==> src/rtl/morse_char_assembler_if.sv <==
// Character output channel of the Morse character assembler.
// Ports (signals):
//   char_out   [7:0] ASCII code of the decoded character or word space
//   char_valid       char_out holds an unconsumed character
//   char_ready       consumer accepts char_out when high with char_valid
// Modports: master (assembler side), slave (consumer side).
interface morse_char_assembler_if;
    logic [7:0] char_out;
    logic       char_valid;
    logic       char_ready;

    modport master (
        output char_out,
        output char_valid,
        input  char_ready
    );

    modport slave (
        input  char_out,
        input  char_valid,
        output char_ready
    );
endinterface

==> src/rtl/morse_char_assembler.sv <==
// Morse character assembler: turns dot/dash level streams into ASCII.
// Ports:
//   clk        clock, rising edge active
//   rst        synchronous active-high reset
//   nokta_in   dot level
//   cizgi_in   dash level
//   char_if    output channel (char_out / char_valid / char_ready)
//   err        one-cycle pulse on any protocol error
//   busy       high while symbols are pending or being discarded
module morse_char_assembler #(
    parameter int unsigned GAP_CHAR = 3,
    parameter int unsigned GAP_WORD = 7
) (
    input  logic                          clk,
    input  logic                          rst,
    input  logic                          nokta_in,
    input  logic                          cizgi_in,
    morse_char_assembler_if.master        char_if,
    output logic                          err,
    output logic                          busy
);
    localparam int unsigned IDLE_W  = 4;
    localparam int unsigned PAT_W   = 5;
    localparam int unsigned CNT_W   = 3;
    localparam int unsigned MAX_SYM = 5;

    localparam logic [IDLE_W-1:0] IDLE_MAX   = '1;
    localparam logic [IDLE_W-1:0] GAP_CHAR_L = IDLE_W'(GAP_CHAR);
    localparam logic [IDLE_W-1:0] GAP_WORD_L = IDLE_W'(GAP_WORD);

    typedef enum logic [1:0] {ST_IDLE, ST_MARK, ST_SPACE, ST_DISCARD} state_t;

    state_t              state_q;
    logic [PAT_W-1:0]    pat_q;
    logic [CNT_W-1:0]    cnt_q;
    logic                lvl_q;
    logic [IDLE_W-1:0]   idle_q;
    logic                armed_q;
    logic [7:0]          out_q;
    logic                valid_q;
    logic                err_q;
    logic                busy_q;

    // Pattern holds symbols oldest-first in the low cnt bits; dot=0, dash=1.
    function automatic logic [7:0] decode(input logic [CNT_W-1:0] n, input logic [PAT_W-1:0] p);
        logic [7:0] c;
        c = 8'h3F;
        case ({n, p})
            8'b001_00000: c = 8'h45; 8'b001_00001: c = 8'h54;
            8'b010_00000: c = 8'h49; 8'b010_00001: c = 8'h41;
            8'b010_00010: c = 8'h4E; 8'b010_00011: c = 8'h4D;
            8'b011_00000: c = 8'h53; 8'b011_00001: c = 8'h55;
            8'b011_00010: c = 8'h52; 8'b011_00011: c = 8'h57;
            8'b011_00100: c = 8'h44; 8'b011_00101: c = 8'h4B;
            8'b011_00110: c = 8'h47; 8'b011_00111: c = 8'h4F;
            8'b100_00000: c = 8'h48; 8'b100_00001: c = 8'h56;
            8'b100_00010: c = 8'h46; 8'b100_00100: c = 8'h4C;
            8'b100_00110: c = 8'h50; 8'b100_00111: c = 8'h4A;
            8'b100_01000: c = 8'h42; 8'b100_01001: c = 8'h58;
            8'b100_01010: c = 8'h43; 8'b100_01011: c = 8'h59;
            8'b100_01100: c = 8'h5A; 8'b100_01101: c = 8'h51;
            8'b101_11111: c = 8'h30; 8'b101_01111: c = 8'h31;
            8'b101_00111: c = 8'h32; 8'b101_00011: c = 8'h33;
            8'b101_00001: c = 8'h34; 8'b101_00000: c = 8'h35;
            8'b101_10000: c = 8'h36; 8'b101_11000: c = 8'h37;
            8'b101_11100: c = 8'h38; 8'b101_11110: c = 8'h39;
            default:      c = 8'h3F;
        endcase
        return c;
    endfunction

    // Input classification and helper values derived from current state.
    logic              mark_c, both_c, quiet_c, gap_char_hit_c, sym_full_c;
    logic [IDLE_W-1:0] idle_inc_c;
    logic [PAT_W-1:0]  app_pat_c;
    logic [CNT_W-1:0]  app_cnt_c;
    logic              close_c, space_c, emit_c;
    logic [7:0]        emit_code_c;

    assign mark_c         = nokta_in ^ cizgi_in;
    assign both_c         = nokta_in & cizgi_in;
    assign quiet_c        = ~(nokta_in | cizgi_in);
    assign idle_inc_c     = (idle_q == IDLE_MAX) ? IDLE_MAX : idle_q + 4'd1;
    assign gap_char_hit_c = quiet_c && (idle_inc_c == GAP_CHAR_L);
    assign app_pat_c      = {pat_q[PAT_W-2:0], lvl_q};
    assign app_cnt_c      = cnt_q + 3'd1;
    assign sym_full_c     = (cnt_q == CNT_W'(MAX_SYM));

    // Character close / word-space events and the code they deliver.
    // A close from MARK only occurs when the gap is a single idle cycle.
    always_comb begin
        close_c     = 1'b0;
        space_c     = 1'b0;
        emit_code_c = 8'h00;
        case (state_q)
            ST_SPACE: begin
                if (gap_char_hit_c) begin
                    close_c     = 1'b1;
                    emit_code_c = decode(cnt_q, pat_q);
                end
            end
            ST_MARK: begin
                if (gap_char_hit_c && !sym_full_c) begin
                    close_c     = 1'b1;
                    emit_code_c = decode(app_cnt_c, app_pat_c);
                end
            end
            ST_IDLE: begin
                if (quiet_c && armed_q && (idle_q != IDLE_MAX) && (idle_inc_c == GAP_WORD_L)) begin
                    space_c     = 1'b1;
                    emit_code_c = 8'h20;
                end
            end
            default: ;
        endcase
        emit_c = close_c | space_c;
    end

    // Main FSM, symbol store and output holding register.
    always_ff @(posedge clk) begin
        if (rst) begin
            state_q <= ST_IDLE;
            pat_q   <= '0;
            cnt_q   <= '0;
            lvl_q   <= 1'b0;
            idle_q  <= '0;
            armed_q <= 1'b0;
            out_q   <= 8'h00;
            valid_q <= 1'b0;
            err_q   <= 1'b0;
            busy_q  <= 1'b0;
        end else begin
            err_q  <= 1'b0;
            idle_q <= quiet_c ? idle_inc_c : '0;

            // One-deep holding register: drop new code if still occupied.
            if (emit_c) begin
                if (valid_q && !char_if.char_ready) begin
                    err_q <= 1'b1;
                end else begin
                    out_q   <= emit_code_c;
                    valid_q <= 1'b1;
                end
            end else if (valid_q && char_if.char_ready) begin
                valid_q <= 1'b0;
            end

            if (close_c) begin
                armed_q <= 1'b1;
            end else if (space_c) begin
                armed_q <= 1'b0;
            end

            case (state_q)
                ST_IDLE: begin
                    if (both_c) begin
                        state_q <= ST_DISCARD; err_q <= 1'b1; armed_q <= 1'b0;
                        pat_q <= '0; cnt_q <= '0; busy_q <= 1'b1;
                    end else if (mark_c) begin
                        state_q <= ST_MARK; lvl_q <= cizgi_in; busy_q <= 1'b1;
                    end
                end
                ST_MARK: begin
                    if (both_c || (!(mark_c && cizgi_in == lvl_q) && sym_full_c)) begin
                        state_q <= ST_DISCARD; err_q <= 1'b1; armed_q <= 1'b0;
                        pat_q <= '0; cnt_q <= '0;
                    end else if (!(mark_c && cizgi_in == lvl_q)) begin
                        // Run ended: append it; a level change opens the next run.
                        pat_q <= app_pat_c;
                        cnt_q <= app_cnt_c;
                        if (mark_c) begin
                            lvl_q <= cizgi_in;
                        end else if (gap_char_hit_c) begin
                            state_q <= ST_IDLE; pat_q <= '0; cnt_q <= '0; busy_q <= 1'b0;
                        end else begin
                            state_q <= ST_SPACE;
                        end
                    end
                end
                ST_SPACE: begin
                    if (both_c) begin
                        state_q <= ST_DISCARD; err_q <= 1'b1; armed_q <= 1'b0;
                        pat_q <= '0; cnt_q <= '0;
                    end else if (mark_c) begin
                        state_q <= ST_MARK; lvl_q <= cizgi_in;
                    end else if (gap_char_hit_c) begin
                        state_q <= ST_IDLE; pat_q <= '0; cnt_q <= '0; busy_q <= 1'b0;
                    end
                end
                ST_DISCARD: begin
                    if (gap_char_hit_c) begin
                        state_q <= ST_IDLE; busy_q <= 1'b0;
                    end
                end
                default: state_q <= ST_IDLE;
            endcase
        end
    end

    assign char_if.char_out   = out_q;
    assign char_if.char_valid = valid_q;
    assign err                = err_q;
    assign busy               = busy_q;
endmodule
==> src/flat_wrapper.sv <==
// flat-port wrapper written by rule: the top's interface ports become plain ports
module morse_char_assembler_flat 
#(
    parameter int unsigned GAP_CHAR = 3,
    parameter int unsigned GAP_WORD = 7
)
  (clk, rst, nokta_in, cizgi_in, err, busy, char_if_char_out, char_if_char_valid, char_if_char_ready);
  morse_char_assembler_if char_if_i ();
  input  logic clk;
  input  logic rst;
  input  logic nokta_in;
  input  logic cizgi_in;
  output logic err;
  output logic busy;
  output wire logic [$bits(char_if_i.char_out)-1:0] char_if_char_out;
  output wire logic [$bits(char_if_i.char_valid)-1:0] char_if_char_valid;
  input wire logic [$bits(char_if_i.char_ready)-1:0] char_if_char_ready;
  assign char_if_char_out = char_if_i.char_out;
  assign char_if_char_valid = char_if_i.char_valid;
  assign char_if_i.char_ready = char_if_char_ready;
  morse_char_assembler #(.GAP_CHAR(GAP_CHAR), .GAP_WORD(GAP_WORD)) u_core (.clk(clk), .rst(rst), .nokta_in(nokta_in), .cizgi_in(cizgi_in), .char_if(char_if_i), .err(err), .busy(busy));
endmodule
==> config.mk <==
export PLATFORM = asap7
export DESIGN_NAME = morse_char_assembler_flat
export DESIGN_NICKNAME = d
export VERILOG_FILES = /design/src/rtl/morse_char_assembler_if.sv /design/src/rtl/morse_char_assembler.sv /design/src/flat_wrapper.sv
export SDC_FILE = /design/constraint.sdc
export NUM_CORES = 1
export LEC_CHECK = 0
export ABC_AREA = 1
export BUFFER_PORTS_ARGS = -buffer_cell BUFx2_ASAP7_75t_R
export CAP_MARGIN = 20
export CELL_PAD_IN_SITES_DETAIL_PLACEMENT = 1
export CELL_PAD_IN_SITES_GLOBAL_PLACEMENT = 2
export CORE_MARGIN = 0.5
export CORE_UTILIZATION = 40
export CORNER = BC
export CTS_BUF_LIST = BUFx4_ASAP7_75t_R BUFx8_ASAP7_75t_R BUFx16f_ASAP7_75t_R
export CTS_CLUSTER_DIAMETER = 8
export DETAILED_ROUTE_END_ITERATION = 8
export GPL_ROUTABILITY_DRIVEN = 0
export PLACE_DENSITY_LB_ADDON = 0.08
export SETUP_SLACK_MARGIN = 5.0
export SYNTH_ARGS = -nofsm -noshare
export SYNTH_HDL_FRONTEND = slang
export SYNTH_SLANG_ARGS = --single-unit
==> constraint.sdc <==
# times in ps, capacitances in fF
create_clock -name clk -period 250 [get_ports clk]
set_clock_uncertainty 15 [all_clocks]
set_input_delay 37.5 -clock clk [delete_from_list [all_inputs] [get_ports clk]]
set_output_delay 37.5 -clock clk [all_outputs]
set_load 3 [all_outputs]
==> out/results.ini <==
[power]
p_int_w = 0.000420
ir_drop_mv = 5.04
clockPowerShare = 0.117
p_sw_frac = 0.502
pwr-share-seq = 0.240
p_switching_w = 0.000424
p_total_w = 0.000844
p_per_area_mw_per_mm2 = 15200
p_leak_nw = 38.7
comb_power_share = 0.644

[yosys]
synth.top_cell.area_share = 0.153
yosysSeqAreaShare = 0.153
ys_types = 39
synth_cells = 450
synth_comb_area_leader = simple AND/OR/NAND/NOR gates
synth_area_leaders = DFFHQNx1 (15%), NAND2x1 (14%), NOR2x1 (14%), OAI21x1 (8.7%), AOI21x1 (7.5%)
async_flop_share = 0
synth_compound_area_frac = 0.249
ys_ff_latch = 26
synthAdderAreaFrac = 0
syn_area_per_cell_um2 = 0.110
synth_area_um2 = 49.6
synth-xor-area-share = 0.0129
ys.flop_type = DFFHQNx1
yosys.area_share.simple = 0.488
synth_fp_nets = 455
synth_area_leader_cell = DFFHQNx1
yosysWarnings = 1

[final_layout]
final_cell_count_no_fill = 576
mostFrequentLayoutCells = NAND2x1 (80), NOR2x1 (77), INVx1 (47), OAI21x1 (37), BUFx3 (36)
drive_gt1_frac = 0.304
final_common_cell = NAND2x1
multi_input_area_um2 = 37.3
syn_to_final_growth_pct = 11.9
register_area_um2 = 7.65
fillers = 874
n_antenna_cell = 0
nNetsFinal = 500

[route]
wl_m4_um = 52
wl_m3_um = 534
num_vias = 3637
dr.pass1.iters = 3
drc = 0
antenna_left = 0
drt-wirelength-per-cell_um = 1.88
viasPerCell = 6.31
wirelength_um = 1080
drtIter0Drc = 41
m2_length_um = 483

[outcome]
outcome = finished clean

[cts]
cts_sinks = 26
cts_buffer_depth = 2
insertion_delay_ps = 42
root_buffer = BUFx4
cts.clk_slew.worst_paths_ps = 22
numCtsBuffers = 3
cts_tree = done
htree_levels = 1

[floorplanning]
rows = 41
core_area_um2 = 123
die_x_um = 12.1
die_h_um = 12.1
fp.dieArea_um2 = 147
initial_core_util = 0.405
io_pins = 16

[worst_hold_path]
hp-start = char_if_char_ready
hold_path_class = input pin to register
holdPathStages = 3
hold_end = u_core.char_if.char_valid$_SDFFE_PP0P_

[sta]
relSlewSlack = 0.843
fin_crit_ps = 237
worst_slack_ps = 12.6
hold_violations = 0
clock.fmax_ghz = 4.21
slew_viol_final = 0
setup_violations = 0
grt_setup_unrepaired = true
tightest_slew_ps = 50.4
fin_hold_ws_ps = 4.19
tns_ps = 0
fin_crit_sh = 0.950

[worst_setup_path]
cp_data_required_time_ps = 270
critical_path.max_fanout = 7
cp-startpoint = u_core.pat_q[1]$_SDFFE_PP0P_
r2r_setup_slack_ps = 13
arrival_ps = 257
critPathKind = register to register
reg2regPathDepth = 11
r2r_end = u_core.char_if.char_out[0]$_SDFFE_PP0P_
reg2reg_from = u_core.pat_q[1]$_SDFFE_PP0P_
cp-start-kind = register
endpoint_kind = register

[global_route]
grt.overflow.total = 0
grt_max_degree = 16
grt_pass1_wl_um = 1770
grt_usage = 0.0931
grt_pass1_vias = 3576

[place]
io_buffers = 14
dpl.hpwl_um = 931
dp_cells = 565
pre_cts_ws_ps = 2.29

[job]
cap_viol_max_count = 0

metrics by stage:
| stage | cell area [µm²] | util |
|---|---|---|
| global placement | 54.2 | 0.442 |
| floorplan | 49.6 | - |
| finish | 55.5 | 0.453 |
| CTS | 54.9 | 0.448 |
| global route | 55.5 | 0.453 |
| detailed placement | 54.2 | 0.442 |
cell usage after synthesis (2+ instances only):
cell	n
AOI21x1	32
NAND3x1	8
BUFx3	2
NOR2x1	77
OA21x2	15
NOR2x2	12
AO21x1	15
AND3x1	10
BUFx6f	8
NAND2x1	82
NOR3x2	2
XOR2x2	3
NAND2x2	13
AOI211x1	2
AND2x2	20
DFFHQNx1	26
NAND3x2	3
OAI21x1	37
INVx2	6
OAI22x1	4
BUFx2	4
INVx5	2
OR4x1	2
INVx1	47
NOR3x1	4
sequential cells by signal, indices dropped and copies added, names as in the netlist:
register,flops
u_core.armed_q,1
u_core.idle_q,4
u_core.lvl_q,1
u_core.cnt_q,3
u_core.busy,1
u_core.err,1
u_core.state_q,2
u_core.char_if.char_valid,1
u_core.char_if.char_out,7
u_core.pat_q,5
cells by family after synthesis:
group,count (synthesis)
AND/OR/NAND/NOR,237
XOR/XNOR,4
flip-flops,26
AO/OA/AOI/OAI,109
buffers and inverters,73
other,1
power by group through the flow:
stage          logic (W)  registers [W]  clock network [W]
2_1_floorplan   0.000468       0.000196                  0
3_3_place_gp    0.000530       0.000209                  0
3_5_place_dp    0.000531       0.000210                  0
4_1_cts         0.000533       0.000204           0.000101
5_1_grt         0.000570       0.000204           0.000106
6_report        0.000543       0.000202          0.0000985
final cells by class:
type,count,share of cell area
flip-flops and latches,26,0.138
clock buffers,4,0.00866
repair buffers,55,0.0856
multi-input cells,350,0.672
well taps,82,0.0431
tie cells,1,0.000788
inverters,58,0.0520
worst max-delay path, stage by stage (launching register included):
cell	delay, ps
DFFHQNx1	59
NAND2x2	22
BUFx3	24
NOR2x1	19
OAI21x1	13
NAND2x1	12
NOR2x1	9
NAND2x1	13
NOR2x1	10
NAND2x1	11
AOI21x1	9
AOI21x1	10
layer usage:
| metal | up-vias | GRT usage | part of all wire |
|---|---|---|---|
| M1 | 1511 | - | - |
| M2 | 2013 | 0.234 | 0.45 |
| M3 | 101 | 0.188 | 0.49 |
| M4 | 12 | 0.0175 | 0.048 |
| M5 | 0 | 0.0125 | 0.010 |
| M6 | 0 | 0 | 0 |
| M7 | - | 0 | 0 |
worst max-delay path by stage:
stage / depth (start not counted) / to / slack [ps]
3_3_place_gp: 11 / u_core.char_if.char_out[0]$_SDFFE_PP0P_ / 6
4_1_cts: 11 / u_core.char_if.char_out[0]$_SDFFE_PP0P_ / 5
6_report: 11 / u_core.char_if.char_out[0]$_SDFFE_PP0P_ / 13
5_1_grt: 11 / u_core.char_if.char_out[0]$_SDFFE_PP0P_ / 5
3_5_place_dp: 11 / u_core.char_if.char_out[4]$_SDFFE_PP0P_ / 2
2_1_floorplan: 8 / u_core.char_if.char_valid$_SDFFE_PP0P_ / 20
timing repair:
item / in CTS / in global routing
setup buffers: 0 / 5
hold buffers: 2 / 0
setup endpoints to repair: 2 / 8
resized for setup: 1 / 6
hold endpoints to repair: 4 / 0
No activity file was read; power rests on OpenSTA's default activity.
